==> config.mk <==
export PLATFORM = ihp-sg13g2
export DESIGN_NAME = seq_divider16
export DESIGN_NICKNAME = d
export VERILOG_FILES = /design/src/rtl/seq_divider16_pkg.sv /design/src/rtl/seq_divider16_cla_sub.sv /design/src/rtl/seq_divider16.sv
export SDC_FILE = /design/constraint.sdc
export NUM_CORES = 1
export LEC_CHECK = 0
export ABC_CLOCK_PERIOD_IN_PS = 5250
export BUFFER_PORTS_ARGS = -buffer_cell sg13g2_buf_1
export CAP_MARGIN = 25
export CORE_UTILIZATION = 60
export DETAILED_ROUTE_END_ITERATION = 6
export PLACE_DENSITY_LB_ADDON = 0.15
export SLEW_MARGIN = 5
export SYNTH_ARGS = -nofsm -noshare
export SYNTH_HDL_FRONTEND = slang
export SYNTH_HIERARCHICAL = 1
export SYNTH_SLANG_ARGS = --single-unit
==> constraint.sdc <==
create_clock -name clk -period 5.25 [get_ports clk]
set_input_delay 0.2625 -clock clk [delete_from_list [all_inputs] [get_ports clk]]
set_output_delay 0.2625 -clock clk [all_outputs]
set_load 0.05 [all_outputs]
==> src/rtl/seq_divider16_pkg.sv <==
`default_nettype none
// ============================================================================
// Module   : seq_divider16_pkg
// Brief    : Shared constants and state encoding for the sequential divider.
// Revision : 1.0 - initial release
// ============================================================================
package seq_divider16_pkg;

  localparam int C_WIDTH_DEF = 16;
  localparam int C_CNT_W     = $clog2(C_WIDTH_DEF) + 1;

  typedef logic [1:0] state_t;

  localparam state_t ST_IDLE = 2'd0;
  localparam state_t ST_RUN  = 2'd1;
  localparam state_t ST_ZERO = 2'd2;
  localparam state_t ST_DONE = 2'd3;

endpackage
`default_nettype wire

==> src/rtl/seq_divider16_cla_sub.sv <==
`default_nettype none
// ============================================================================
// Module   : cla_sub
// Brief    : Carry-lookahead subtractor a - b (b inverted, carry-in 1),
//            4-bit lookahead groups chained by group propagate/generate.
// Revision : 1.0 - initial release
// ============================================================================
module cla_sub #(
  parameter int WIDTH = 16
) (
  input  logic [WIDTH-1:0] a,
  input  logic [WIDTH-1:0] b,
  output logic [WIDTH-1:0] diff,
  output logic             borrow_n
);

  localparam int C_GROUPS = WIDTH / 4;

  logic [WIDTH-1:0]    w_bn;
  logic [WIDTH-1:0]    w_p;
  logic [WIDTH-1:0]    w_g;
  logic [WIDTH-1:0]    w_c;
  logic [C_GROUPS:0]   w_gc;

  assign w_bn    = ~b;
  assign w_p     = a ^ w_bn;
  assign w_g     = a & w_bn;
  assign w_gc[0] = 1'b1;

  generate
    for (genvar gi = 0; gi < C_GROUPS; gi++) begin : g_grp
      logic [3:0] w_pp;
      logic [3:0] w_gg;
      logic       w_ci;
      logic       w_grp_p;
      logic       w_grp_g;

      assign w_pp = w_p[4*gi +: 4];
      assign w_gg = w_g[4*gi +: 4];
      assign w_ci = w_gc[gi];

      assign w_c[4*gi]   = w_ci;
      assign w_c[4*gi+1] = w_gg[0] | (w_pp[0] & w_ci);
      assign w_c[4*gi+2] = w_gg[1] | (w_pp[1] & w_gg[0]) | (w_pp[1] & w_pp[0] & w_ci);
      assign w_c[4*gi+3] = w_gg[2] | (w_pp[2] & w_gg[1]) | (w_pp[2] & w_pp[1] & w_gg[0])
                         | (w_pp[2] & w_pp[1] & w_pp[0] & w_ci);

      assign w_grp_p = &w_pp;
      assign w_grp_g = w_gg[3] | (w_pp[3] & w_gg[2]) | (w_pp[3] & w_pp[2] & w_gg[1])
                     | (w_pp[3] & w_pp[2] & w_pp[1] & w_gg[0]);

      assign w_gc[gi+1] = w_grp_g | (w_grp_p & w_ci);
    end
  endgenerate

  assign diff     = w_p ^ w_c;
  assign borrow_n = w_gc[C_GROUPS];

endmodule
`default_nettype wire

==> src/rtl/seq_divider16.sv <==
`default_nettype none
// ============================================================================
// Module   : seq_divider16
// Brief    : Sequential unsigned restoring divider, one trial subtraction
//            per clock, start/done handshake.
// Revision : 1.0 - initial release
// ============================================================================
module seq_divider16
  import seq_divider16_pkg::*;
#(
  parameter int WIDTH = C_WIDTH_DEF
) (
  input  logic             clk,
  input  logic             reset,
  input  logic             start,
  input  logic [WIDTH-1:0] dividend,
  input  logic [WIDTH-1:0] divisor,
  output logic             busy,
  output logic             done,
  output logic [WIDTH-1:0] quotient,
  output logic [WIDTH-1:0] remainder,
  output logic             div_by_zero
);

  localparam int C_CW = $clog2(WIDTH) + 1;

  state_t            r_state;
  state_t            w_next;
  logic [WIDTH-1:0]  r_q;
  logic [WIDTH-1:0]  r_d;
  logic [WIDTH-1:0]  r_r;
  logic [C_CW-1:0]   r_cnt;
  logic              r_busy;
  logic              r_done;
  logic [WIDTH-1:0]  r_quot;
  logic [WIDTH-1:0]  r_rem;
  logic              r_dbz;

  logic              w_accept;
  logic              w_load;
  logic              w_iter;
  logic              w_last;
  logic              w_zero_fin;
  logic [WIDTH:0]    w_rsh;
  logic [WIDTH-1:0]  w_diff;
  logic              w_carry;
  logic              w_ge;
  logic [WIDTH-1:0]  w_rnew;
  logic [WIDTH-1:0]  w_qnew;

  // R is stored WIDTH wide: after each step R < D, so the extra bit only
  // exists in the shifted trial value.
  assign w_rsh = {r_r, r_q[WIDTH-1]};

  cla_sub #(.WIDTH(WIDTH)) u_sub (
    .a        (w_rsh[WIDTH-1:0]),
    .b        (r_d),
    .diff     (w_diff),
    .borrow_n (w_carry)
  );

  // A set overflow bit means the shifted remainder already exceeds D.
  assign w_ge   = w_rsh[WIDTH] | w_carry;
  assign w_rnew = w_ge ? w_diff : w_rsh[WIDTH-1:0];
  assign w_qnew = {r_q[WIDTH-2:0], w_ge};
  assign w_last = (r_cnt == C_CW'(WIDTH - 1));

  assign w_accept = start && ((r_state == ST_IDLE) || (r_state == ST_DONE));

  always_ff @(posedge clk) begin
    if (reset) begin
      r_state <= ST_IDLE;
    end else begin
      r_state <= w_next;
    end
  end

  always_comb begin
    w_next = r_state;
    case (r_state)
      ST_IDLE, ST_DONE: begin
        if (w_accept) begin
          w_next = (divisor == '0) ? ST_ZERO : ST_RUN;
        end else begin
          w_next = ST_IDLE;
        end
      end
      ST_RUN:  if (w_last) w_next = ST_DONE;
      ST_ZERO: w_next = ST_DONE;
      default: w_next = ST_IDLE;
    endcase
  end

  always_comb begin
    w_load     = w_accept;
    w_iter     = (r_state == ST_RUN);
    w_zero_fin = (r_state == ST_ZERO);
  end

  always_ff @(posedge clk) begin
    if (reset) begin
      r_q    <= '0;
      r_d    <= '0;
      r_r    <= '0;
      r_cnt  <= '0;
      r_busy <= 1'b0;
      r_done <= 1'b0;
      r_quot <= '0;
      r_rem  <= '0;
      r_dbz  <= 1'b0;
    end else begin
      r_done <= 1'b0;
      if (w_load) begin
        r_q    <= dividend;
        r_d    <= divisor;
        r_r    <= '0;
        r_cnt  <= '0;
        r_dbz  <= 1'b0;
        r_busy <= 1'b1;
      end
      if (w_iter) begin
        r_r   <= w_rnew;
        r_q   <= w_qnew;
        r_cnt <= r_cnt + 1'b1;
        if (w_last) begin
          r_quot <= w_qnew;
          r_rem  <= w_rnew;
          r_busy <= 1'b0;
          r_done <= 1'b1;
        end
      end
      if (w_zero_fin) begin
        r_quot <= '1;
        r_rem  <= r_q;
        r_dbz  <= 1'b1;
        r_busy <= 1'b0;
        r_done <= 1'b1;
      end
    end
  end

  assign busy        = r_busy;
  assign done        = r_done;
  assign quotient    = r_quot;
  assign remainder   = r_rem;
  assign div_by_zero = r_dbz;

endmodule
`default_nettype wire

**After elaboration in Yosys (flattened, before gate mapping)**

Index checks and enable logic that the tools add are counted.
Widths: inputs -> output; s select.

- Register bits after elaboration: 90
- Bits of input ports: 35
- Logic and storage cells: 157

- Add/sub/neg operators: 1
- Equality and inequality tests: 5
- Muxes and demuxes: 25
- Bitwise gates (word level): 101
- Reduce and logical (&&, ||, !) cells: 15

Operator list:

| kind | count |
|---|---|
| $mux 16 | 11 |
| $and 1x1->1 | 56 |
| $or 1x1->1 | 41 |
| $xor 16x16->16 | 2 |
| $and 16x16->16 | 1 |
| $logic_not 16->1 | 1 |
| $not 16->16 | 1 |
| $reduce_and 4->1 | 4 |
| $mux 5 | 2 |
| $mux 1 | 8 |
| $reduce_bool 2->1 | 4 |
| $mux 2 | 3 |
| $pmux 2 s3 | 1 |
| $add 5x1->5 const B | 1 |
| $eq 5x4->1 const B | 1 |
| $eq 2x2->1 const B | 2 |
| $reduce_or 2->1 | 2 |
| $eq 2x1->1 const B | 1 |
| $logic_not 2->1 | 1 |
| $ne 2x1->1 const B | 1 |
| $reduce_and 2->1 | 1 |
| $logic_and 1x1->1 | 1 |
| $logic_or 1x1->1 | 1 |

**Depth between registers and ports, before layout**

Gate-level depths: netlist of run 1.

- Word-level depth: 18
- Gate-level depth with buffers: 16

**Cells and area by module**

The synthesis of run 1 kept the hierarchy.

Modules (own cells, without submodules):

| module | instances | cells an instance | area each (sq um) | sequential area each (sq um) |
|---|---|---|---|---|
| seq_divider16 | 1 | 469 | 8305.3 | 4409.0 |
| cla_sub | 1 | 132 | 1328.1 | 0.0 |

**Least setup slack after synthesis of run 1**

OpenSTA, ideal clock, no wires.

- Path kind: reg2reg
- Start: reg r_d[0]
- End: reg r_rem[4], in the netlist remainder[4]
- Setup time: 130 ps
- Arrival time: 2035 ps
- Path slack: 3085 ps
- Cell stages (with the launch flop): 17
- Path buffers: 2
- Clock period less this slack: 2165 ps
- Cell sequence: dfrbpq_1 nor2b_2 nand2_2 a221oi_1 a21oi_2 nor4_2 o21ai_1 a22oi_1 nor2_1 a221oi_1 a21oi_1 nor2_1 buf_2 buf_2 mux2_1 a22oi_1 a21oi_2

- Word-level cells in the longest chain between the ends: 16
- Elaborated cells on any way between the ends: 19
- Classes of those cells: 4 x mux; 14 x bitwise; 1 x reduce/logical

Ends and longest elaborated chain:

| element | line | source |
|---|---|---|
| start, declared | seq_divider16.sv:30 | `logic [WIDTH-1:0] r_d;` |
| start signal, assigned | seq_divider16.sv:115 | `r_d <= divisor;` |
| $not 16->16 * | seq_divider16_cla_sub.sv:25 | `assign w_bn = ~b;` |
| $and 16x16->16 | seq_divider16_cla_sub.sv:27 | `assign w_g = a & w_bn;` |
| $and 1x1->1 | seq_divider16_cla_sub.sv:50 | `\| (w_pp[3] & w_pp[2] & w_pp[1] & w_gg[0]);` |
| $or 1x1->1 | seq_divider16_cla_sub.sv:50 |  |
| $or 1x1->1 * | seq_divider16_cla_sub.sv:52 | `assign w_gc[gi+1] = w_grp_g \| (w_grp_p & w_ci);` |
| $and 1x1->1 * | seq_divider16_cla_sub.sv:52 |  |
| $or 1x1->1 * | seq_divider16_cla_sub.sv:52 |  |
| $and 1x1->1 * | seq_divider16_cla_sub.sv:52 |  |
| $or 1x1->1 * | seq_divider16_cla_sub.sv:52 |  |
| $and 1x1->1 * | seq_divider16_cla_sub.sv:52 |  |
| $or 1x1->1 * | seq_divider16_cla_sub.sv:52 |  |
| named net w_carry | seq_divider16.sv:46 | `logic w_carry;` |
| $or 1x1->1 * | seq_divider16.sv:63 | `assign w_ge = w_rsh[WIDTH] \| w_carry;` |
| $mux 16 * | seq_divider16.sv:64 | `assign w_rnew = w_ge ? w_diff : w_rsh[WIDTH-1:0];` |
| $mux 16 * | seq_divider16.sv:125 | `if (w_last) begin` |
| $mux 16 * | seq_divider16.sv:121 | `if (w_iter) begin` |
| $mux 16 * | seq_divider16.sv:132 | `if (w_zero_fin) begin` |
| end signal, assigned | seq_divider16.sv:127 | `r_rem <= w_rnew;` |
| end signal, assigned | seq_divider16.sv:134 | `r_rem <= r_q;` |
| end, declared | seq_divider16.sv:36 | `logic [WIDTH-1:0] r_rem;` |

Mark *: on every way through the listed nets, which the timed path passes. The rest lies on a longest branch. The select of a mux whose other input is x is not followed.
A chain may end at the register's enable or synchronous reset.

**Final worst setup path of run 1**

- Start: reg r_d[0]
- End: reg r_rem[2], in the netlist remainder[2]

The elaborated chain is that of the path after synthesis.

==> results of run 1 <==
## critical path, delay by kind of cell, from the launching register on
kind / cells / cell delay, ns
compound gates: 8 / 1.16
simple gates: 5 / 0.64
buf+inv: 1 / 0.26
mux: 1 / 0.22
flops: 1 / 0.21
## cells by family after synthesis
| family | Yosys count |
|---|---|
| and+or+nand+nor | 288 |
| buffers and inverters | 61 |
| DFF | 90 |
| AOI/OAI and AO/OA | 101 |
| muxes | 31 |
| other | 1 |
| xor gates and xnor gates | 29 |
## cell usage in the layout (no fill, tap or decap), types with 5 or more instances in the layout
| cell | n |
|---|---|
| nand2b_1 | 21 |
| nor3_2 | 19 |
| nor3_1 | 49 |
| buf_8 | 16 |
| nand4_1 | 7 |
| or2_1 | 5 |
| buf_1 | 121 |
| nand3_1 | 39 |
| dfrbpq_1 | 90 |
| a21oi_2 | 11 |
| nor2_1 | 67 |
| nor4_1 | 6 |
| inv_1 | 21 |
| nand2_1 | 48 |
| nor2b_1 | 15 |
| a22oi_1 | 28 |
| o21ai_1 | 19 |
| xor2_1 | 5 |
| xnor2_1 | 24 |
| mux2_1 | 31 |
| tiehi | 90 |
| a221oi_1 | 5 |
| a21oi_1 | 37 |
## through the flow
step           power [W]  setup slack, ns  util [%]  hold WS, ns
5_1_grt         0.001932            2.395     70.49      0.08526
4_1_cts         0.001855            2.642     70.49      0.09273
6_report        0.001850            2.629     70.49       0.1030
3_5_place_dp    0.001444            2.674     67.80       0.2986
2_1_floorplan   0.001366            3.085         -       0.2799
3_3_place_gp    0.001433            2.790     67.80       0.2927
## power groups by stage
stage	registers (W)	clock network, W	logic (W)
after floorplan	0.00102	0	0.000348
after global placement	0.00103	0	0.000404
after detailed placement	0.00103	0	0.000413
after CTS	0.00102	0.000416	0.000417
after global routing	0.00103	0.000444	0.000460
final	0.00102	0.000408	0.000420
## flip-flops by register name, summed over array words and instances (netlist names)
signal / cells
busy: 1
div_by_zero: 1
done: 1
quotient: 16
r_cnt: 5
r_d: 16
r_q: 16
r_r: 16
r_state: 2
remainder: 16
## area by class of cell
class                           count  area (sq um)
Clock buffer                       17         391.9
Clock inverter                      6         32.66
Fill cell                         784          4647
Inverter                           15         81.65
Multi-Input combinational cell    449          4654
Sequential cell                    90          4409
Tie cell                           90         653.2
Timing Repair Buffer              121         878.2
## path summary, 6_finish.rpt
check	to	cells after the start	start
worst min register to register	div_by_zero	2	div_by_zero
worst min-delay path	r_d[4]	3	divisor[4]
worst max register to register	remainder[2]	15	r_d[0]
worst max-delay path	remainder[2]	15	r_d[0]
## metal layers
layer / share of wire, % / vias up
Metal3: 42 / 140
Metal1: - / 2442
Metal4: 4.2 / 3
Metal2: 54 / 2017
Metal5: 0.066 / -
==> impl_metrics.env, run 1 <==
export IMPL_firstDrtPassIters=4
export IMPL_power_frac_seq_pct=55.2
export IMPL_clock_root_buffer="buf_4"
export IMPL_clk_latency_ns=0.34
export IMPL_num_vias=4602
export IMPL_grt_overflow=0
export IMPL_clock_sinks=90
export IMPL_max_vdd_ir_drop_v=0.002578
export IMPL_period_minus_slack_ns=2.621
export IMPL_place_area_sq_um=10680
export IMPL_metal4WireLength_um=771
export IMPL_maxCapViolCount=0
export IMPL_cts_setup_buffers=0
export IMPL_grt_max_degree=17
export IMPL_totalNegativeSetupSlack_ns=0
export IMPL_synth_xor_area_share_pct=4.370
export IMPL_gp_congestion=0.4859
export IMPL_dp_cells=765
export IMPL_synth_compound_area_share_pct=10.97
export IMPL_power_switching_w=0.0004309
export IMPL_fanout_violations=1
export IMPL_drv_slew=0
export IMPL_synth_area_sq_um=9634
export IMPL_p_sw_share_pct=23.30
export IMPL_ys_seq_area_share_pct=45.77
export IMPL_routedWlPerCell_um=23.15
export IMPL_drive_above_1_share_pct=6.472
export IMPL_htreeDepth=4
export IMPL_wl_mm=18.24
export IMPL_cts_clk_slew_worst_paths_ns=0.04
export IMPL_p_per_area_nw_per_um2=166.6
export IMPL_io_pins=70
export IMPL_use_metal3_pct=14.55
export IMPL_track_usage_pct=9.728
export IMPL_hpwl_mm=14.50
export IMPL_cts_hold_buf=0
export IMPL_viasPerCell=5.840
export IMPL_worst_pin_slew_ns=0.4122
export IMPL_clock_skew_final_ns=0.004397
export IMPL_worst_ep_required_time_ns=5.46
export IMPL_grt_pass1_wl_mm=29.87
export IMPL_final_cell_count_no_fill=788
export IMPL_finalNetCount=819
export IMPL_cp_arrival_ns=2.83
export IMPL_status="finished with violations"
export IMPL_detail_route_wirelength_metal2_mm=9.819
export IMPL_die_h_um=161.7
export IMPL_final_antenna_net_count=0
export IMPL_relSlewSlack_pct=83.56
export IMPL_dr_wl_metal3_mm=7.642
export IMPL_cts_resized=0
export IMPL_fp_coreArea_sq_um=15750
export IMPL_area_growth_synth_to_final_pct=15.22
export IMPL_start_kind="flop"
export IMPL_fin_area_sq_um=11100
export IMPL_reg2reg_slack_ns=2.63
export IMPL_muxShareOfSynthArea_pct=5.839
export IMPL_clock_fmax_ghz=0.3816
export IMPL_portBuffers=69
export IMPL_synth_top_area_share_pct=45.77
export IMPL_antenna_found_initial=0
export IMPL_grt_pass1_vias=4689
export IMPL_p_leak_nw=337.7
export IMPL_tritoncts="built"
export IMPL_synth_comb_area_leader="simple AND/OR/NAND/NOR gates"
export IMPL_yosysWarnings=4
export IMPL_grt_setup_unrepaired="false"
export IMPL_slowest_stage="a221oi_1"
export IMPL_synthMostInstantiatedCell="dfrbpq_1"
export IMPL_synth_area_leaders="dfrbpq_1, mux2_1, nor2_1"
export IMPL_grt_use_metal4_pct=0.3821
export IMPL_cts_buffers_inserted=17
export IMPL_pwr_share_comb_pct=22.7
export IMPL_gr_usage_metal2_pct=25.27
export IMPL_path_class="reg -> reg"
export IMPL_drc=0
export IMPL_p_int_w=0.001418
export IMPL_cp_cell_sequence="nor2b_2, nand2_2, a221oi_1, a21oi_2, nor4_2, o21ai_1, a22oi_1, nor2_1, a221oi_1, a21oi_1, nor2_1, buf_1, mux2_1, a22oi_1, a21oi_2"
export IMPL_die_x_um=161.7
export IMPL_fp_dieArea_sq_um=26150
export IMPL_cpPeakStageDelay_ns=0.30
export IMPL_critPathMaxFanout=8
export IMPL_synthTopCellsByCount="dfrbpq_1, nor2_1, nor3_1"
export IMPL_placement_rows=33
export IMPL_initial_core_util_pct=61.18
export IMPL_setup_viol=0
export IMPL_syn_avg_cell_area_sq_um=16.03
export IMPL_synth_cell_type_count=33
export IMPL_tap_cell_count=0
export IMPL_clockBufferDepth=2
export IMPL_num_antenna_cells=0
export IMPL_synth_ff_type="dfrbpq_1"
export IMPL_worstHoldPathType="in -> reg"
export IMPL_violations="fanout limit"
export IMPL_synth_cells=601
export IMPL_finalHoldViolCount=0
export IMPL_clkPwrFrac_pct=22.1
export IMPL_gr_max_usage_layer="Metal2"
export IMPL_drt_iter0_markers=292
export IMPL_yosys_register_bits=90
export IMPL_yosys_area_share_simple_pct=27.12
export IMPL_fin_crit_sh_pct=49.92
export IMPL_yosys_area_top_type="dfrbpq_1"
export IMPL_critPathCaptureType="flop"
Note: power is estimated with default switching activity, not from simulation.
==> inputs of run 2 (changes only) <==
--- a/config.mk
+++ b/config.mk
@@ -5,10 +5,10 @@
 export SDC_FILE = /design/constraint.sdc
 export NUM_CORES = 1
 export LEC_CHECK = 0
-export ABC_CLOCK_PERIOD_IN_PS = 5250
+export ABC_CLOCK_PERIOD_IN_PS = 2500
 export BUFFER_PORTS_ARGS = -buffer_cell sg13g2_buf_1
 export CAP_MARGIN = 25
-export CORE_UTILIZATION = 60
+export CORE_UTILIZATION = 59
 export DETAILED_ROUTE_END_ITERATION = 6
 export PLACE_DENSITY_LB_ADDON = 0.15
 export SLEW_MARGIN = 5
==> constraint.sdc (replaced) <==
create_clock -name clk -period 2.5 [get_ports clk]
set_input_delay 0.125 -clock clk [delete_from_list [all_inputs] [get_ports clk]]
set_output_delay 0.125 -clock clk [all_outputs]
set_load 0.05 [all_outputs]
==> run 2 against run 1 <==
Net effect:
- the flow still finishes with violations (fanout limit)
- global-route usage increased by 0.20 points
- sequential power increased by 110%
- highest routed layer is now Metal4
- worst hold slack got worse by 0.054 ns
- register-to-register slack got worse by 2.5 ns
- clock-buffer cell count unchanged
- worst setup slack got worse by 2.5 ns
- non-clock buffer count increased by 22
- routed wire length increased by 5.0%
- via count increased by 5.0%
- cell count increased by 2.8%
==> impl_metrics.env, run 2 (same netlist as run 1, synthesis figures left out) <==
export IMPL_worstHoldPathType="in -> reg"
export IMPL_area_growth_synth_to_final_pct=18.59
export IMPL_reg2reg_slack_ns=0.16
export IMPL_grt_overflow=0
export IMPL_mostFrequentLayoutCell="buf_1"
export IMPL_cts_clk_slew_worst_paths_ns=0.04
export IMPL_max_vdd_ir_drop_v=0.006464
export IMPL_clock_sinks=90
export IMPL_portBuffers=69
export IMPL_gp_congestion=0.4857
export IMPL_cts_buffers_inserted=17
export IMPL_worst_pin_slew_ns=0.2800
export IMPL_p_per_area_nw_per_um2=346.6
export IMPL_period_minus_slack_ns=2.337
export IMPL_place_ws_ns=0.06915
export IMPL_clock_skew_final_ns=0.005840
export IMPL_finalHoldViolCount=0
export IMPL_finalNetCount=841
export IMPL_drv_slew=0
export IMPL_grt_setup_unrepaired="false"
export IMPL_final_cell_count_no_fill=810
export IMPL_totalNegativeSetupSlack_ns=0
export IMPL_viasPerCell=5.968
export IMPL_dp_cells=767
export IMPL_initial_core_util_pct=60.72
export IMPL_start_kind="flop"
export IMPL_grt_pass1_wl_mm=30.43
export IMPL_tritoncts="built"
export IMPL_layout_common_cells="buf_1, dfrbpq_1, tiehi"
export IMPL_num_antenna_cells=0
export IMPL_power_total_w=0.003960
export IMPL_p_leak_nw=341.4
export IMPL_num_vias=4834
export IMPL_track_usage_pct=9.932
export IMPL_antenna_found_initial=0
export IMPL_maxCapViolCount=0
export IMPL_clockBufferDepth=2
export IMPL_hold_worst_slack_ns=0.04873
export IMPL_critPathCaptureType="flop"
export IMPL_die_x_um=162.8
export IMPL_clk_latency_ns=0.34
export IMPL_grt_max_degree=17
export IMPL_firstDrtPassIters=5
export IMPL_clock_fmax_ghz=0.4279
export IMPL_placement_rows=33
export IMPL_fin_crit_sh_pct=93.48
export IMPL_fp_coreArea_sq_um=15870
export IMPL_worst_ep_required_time_ns=2.71
export IMPL_fanout_violations=1
export IMPL_setup_viol=0
export IMPL_tap_cell_count=0
export IMPL_relSlewSlack_pct=88.83
export IMPL_setup_ws_ns=0.1630
export IMPL_clock_root_buffer="buf_4"
export IMPL_drt_iter0_markers=196
export IMPL_cp_arrival_ns=2.55
export IMPL_path_class="reg -> reg"
export IMPL_critPathMaxFanout=8
export IMPL_fp_dieArea_sq_um=26500
export IMPL_grt_pass1_vias=4826
export IMPL_final_antenna_net_count=0
export IMPL_die_h_um=162.8
export IMPL_io_pins=70
export IMPL_hpwl_mm=14.74
export IMPL_wl_mm=19.16
export IMPL_violations="fanout limit"
export IMPL_drc=0
export IMPL_htreeDepth=4
export IMPL_routedWlPerCell_um=23.65
export IMPL_drive_above_1_share_pct=6.790
export IMPL_status="finished with violations"
run 2: worst paths after layout:
path                   to          from  depth (start not counted)
min reg2reg  remainder[0]  remainder[0]                          2
max reg2reg  remainder[4]        r_d[1]                         16
max          remainder[4]        r_d[1]                         16
min           quotient[0]         reset                          2
run 2: layout make-up:
class | count | area (sq um)
multi-input cells | 449 | 4658
repair buffers | 143 | 1199
inverters | 15 | 81.65
clock buffers | 17 | 391.9
tie cells | 90 | 653.2
fillers | 731 | 4442
flip-flops and latches | 90 | 4409
clock inverters | 6 | 32.66
run 2: critical path, cell delays in order, from the launching register on:
cell	delay [ns]
dfrbpq_1	0.21
nor2b_2	0.15
nor4_1	0.07
a221oi_1	0.18
buf_2	0.14
a21oi_2	0.08
nor4_2	0.15
o21ai_1	0.17
a22oi_1	0.12
nor2_1	0.07
a221oi_1	0.14
a21oi_1	0.08
nor2_2	0.11
buf_4	0.16
mux2_1	0.20
a22oi_1	0.11
a21oi_2	0.07
run 2: timing repair:
action                                 CTS  global route
endpoints found under the hold margin   16             0
setup endpoints to repair                0            32
setup buffers                            0             4
resized for setup                        0             3
hold buffers                            16             0
run 2: routing by layer:
layer	routed length [um]	global-route usage, %
Metal5	0	0
Metal3	8091	14.96
Metal4	549	0.1388
Metal2	10520	25.88
run 2: through the flow:
step,util [%],cell area (sq um)
after floorplan,-,10280
after global placement,67.40,10690
after detailed placement,67.40,10690
after CTS,71.72,11380
after global routing,72.01,11430
final,72.01,11430
run 2: where the power goes:
part / internal (W) / switching (W) / total (W)
clock network: 0.000490 / 0.000371 / 0.000862
logic: 0.000473 / 0.000480 / 0.000953
registers: 0.00207 / 0.0000800 / 0.00215
total: 0.00303 / 0.000932 / 0.00396
==> inputs of run 3 (changes only) <==
--- a/config.mk
+++ b/config.mk
@@ -5,6 +5,7 @@
 export SDC_FILE = /design/constraint.sdc
 export NUM_CORES = 1
 export LEC_CHECK = 0
+export ABC_AREA = 1
 export ABC_CLOCK_PERIOD_IN_PS = 2500
 export BUFFER_PORTS_ARGS = -buffer_cell sg13g2_buf_1
 export CAP_MARGIN = 25
==> run 3 against run 2 <==
Net effect:
- the flow still finishes with violations (fanout limit)
- synthesized cell count increased by 17%
- register-to-register slack got worse by 0.08 ns
- non-clock buffer count increased by 6
- area after synthesis increased by 0.56%
- sequential power increased by 8%
- first-iteration DRC count increased by 23%
- worst hold slack got worse by 0.035 ns
==> impl_metrics.env, run 3 <==
export IMPL_worstHoldPathType="in -> reg"
export IMPL_mostFrequentLayoutCell="nand2_1"
export IMPL_grt_setup_unrepaired="true"
export IMPL_clock_fmax_ghz=0.4138
export IMPL_synth_cells=706
export IMPL_grt_pass1_vias=4851
export IMPL_max_vdd_ir_drop_v=0.009005
export IMPL_setup_viol=0
export IMPL_grt_max_degree=17
export IMPL_cts_clk_slew_worst_paths_ns=0.04
export IMPL_yosys_area_top_type="dfrbpq_1"
export IMPL_hold_worst_slack_ns=0.01334
export IMPL_fin_crit_sh_pct=96.67
export IMPL_yosys_register_bits=90
export IMPL_slowest_stage="dfrbpq_2"
export IMPL_critPathCaptureType="flop"
export IMPL_fp_coreArea_sq_um=15930
export IMPL_htreeDepth=4
export IMPL_placement_rows=33
export IMPL_tritoncts="built"
export IMPL_fanout_violations=1
export IMPL_drc=0
export IMPL_path_class="reg -> reg"
export IMPL_synth_area_sq_um=9689
export IMPL_drive_above_1_share_pct=9.052
export IMPL_synth_ff_type="dfrbpq_1"
export IMPL_grt_overflow=0
export IMPL_synthTopCellsByCount="nand2_1, dfrbpq_1, a21oi_1"
export IMPL_relSlewSlack_pct=82.09
export IMPL_tap_cell_count=0
export IMPL_gp_congestion=0.5078
export IMPL_critPathMaxFanout=8
export IMPL_yosysWarnings=4
export IMPL_worst_pin_slew_ns=0.4491
export IMPL_track_usage_pct=9.588
export IMPL_p_leak_nw=322.4
export IMPL_layout_common_cells="nand2_1, buf_1, tiehi"
export IMPL_cp_startpoint="r_d[0]"
export IMPL_clk_latency_ns=0.33
export IMPL_num_antenna_cells=0
export IMPL_synth_top_area_share_pct=45.51
export IMPL_drv_slew=0
export IMPL_routedWlPerCell_um=20.38
export IMPL_min_from="divisor[5]"
export IMPL_hpwl_mm=15.11
export IMPL_fp_dieArea_sq_um=26620
export IMPL_synth_cell_type_count=26
export IMPL_worstReg2RegStart="r_d[0]"
export IMPL_area_growth_synth_to_final_pct=19.23
export IMPL_wl_mm=18.91
export IMPL_viasPerCell=5.373
export IMPL_die_h_um=163.1
export IMPL_io_pins=70
export IMPL_syn_avg_cell_area_sq_um=13.72
export IMPL_finalNetCount=959
export IMPL_final_antenna_net_count=0
export IMPL_portBuffers=69
export IMPL_initial_core_util_pct=60.83
export IMPL_clockBufferDepth=2
export IMPL_ys_seq_area_share_pct=45.51
export IMPL_num_vias=4986
export IMPL_drt_iter0_markers=242
export IMPL_finalHoldViolCount=0
export IMPL_cpPeakStageDelay_ns=0.19
export IMPL_worst_path_most_repeated_cell="nand2_2"
export IMPL_clock_root_buffer="buf_4"
export IMPL_synth_area_leaders="dfrbpq_1, nand2_1, a21oi_1"
export IMPL_final_core_util_pct=72.53
export IMPL_antenna_found_initial=0
export IMPL_clock_skew_final_ns=0.003541
export IMPL_firstDrtPassIters=4
export IMPL_period_minus_slack_ns=2.417
export IMPL_worst_ep_required_time_ns=2.71
export IMPL_p_per_area_nw_per_um2=495.5
export IMPL_status="finished with violations"
export IMPL_synthMostInstantiatedCell="nand2_1"
export IMPL_clock_sinks=90
export IMPL_cts_buffers_inserted=17
export IMPL_cp_arrival_ns=2.63
export IMPL_grt_pass1_wl_mm=29.68
export IMPL_start_kind="flop"
export IMPL_maxCapViolCount=0
export IMPL_violations="fanout limit"
export IMPL_die_x_um=163.1
run 3: through the flow:
stage                     setup WS, ns  cell area (sq um)  cells  TNS (ns)  power (W)
after floorplan                 0.3059              10330    795         0   0.003975
after global placement          0.1037              10770    880         0   0.004384
after detailed placement      -0.08093              10770    880   -0.3345   0.004450
after CTS                     0.004278              11230    905         0   0.005326
after global routing           -0.1483              11550    928    -2.309   0.006050
final                          0.08322              11550    928         0   0.005724
run 3: routing by layer:
metal   wire length, um  up-vias  GRT usage (%)
Metal4              717        2        0.03447
Metal5                2        -              0
Metal3             7703      129          14.10
Metal1                -     2644              -
Metal2            10490     2211          25.51
run 3: worst max-delay path: cells and delay by family (launching register included):
kind                   cells  cell delay [ns]
and+or+nand+nor           29             1.80
AOI/OAI and AO/OA          1             0.09
buffers and inverters      3             0.20
DFF                        1             0.19
run 3: where the power goes:
| part | total [W] | switching, W | internal, W |
|---|---|---|---|
| Sequential | 0.00232 | 0.000107 | 0.00221 |
| Clock | 0.000850 | 0.000361 | 0.000489 |
| Combinational | 0.00256 | 0.00141 | 0.00115 |
run 3: repair_timing:
action	CTS	global route
hold buffers	2	4
resized for setup	2	24
endpoints found under the setup margin	12	34
hold endpoints to repair	2	4
setup buffers	0	19
gates cloned	0	0
pin swaps	0	18
run 3: cell families (layout without fill, tap and decap cells):
family | after synthesis | after routing | share of synthesized area, %
AO/OA/AOI/OAI | 108 | 108 | 10.21
XOR/XNOR | 22 | 22 | 3.296
buffers and inverters | 107 | 240 | 9.026
flip-flops | 90 | 90 | 45.51
other | 1 | 90 | 0.07491
AND/OR/NAND/NOR | 378 | 378 | 31.89
run 3: path summary, 6_finish.rpt:
path         slack [ns]           end  depth (start not counted)
min                0.01        r_d[5]                          3
min reg2reg        0.29      r_cnt[2]                          2
max                0.08  remainder[4]                         33
max reg2reg        0.08  remainder[4]                         33
run 3: area by class of cell:
| class | instances | area [sq um] |
|---|---|---|
| clock inverters | 6 | 32.66 |
| repair buffers | 149 | 1208 |
| fillers | 815 | 4375 |
| multi-input cells | 508 | 4458 |
| flip-flops and latches | 90 | 4414 |
| tie cells | 90 | 653.2 |
| inverters | 68 | 393.7 |
| clock buffers | 17 | 391.9 |
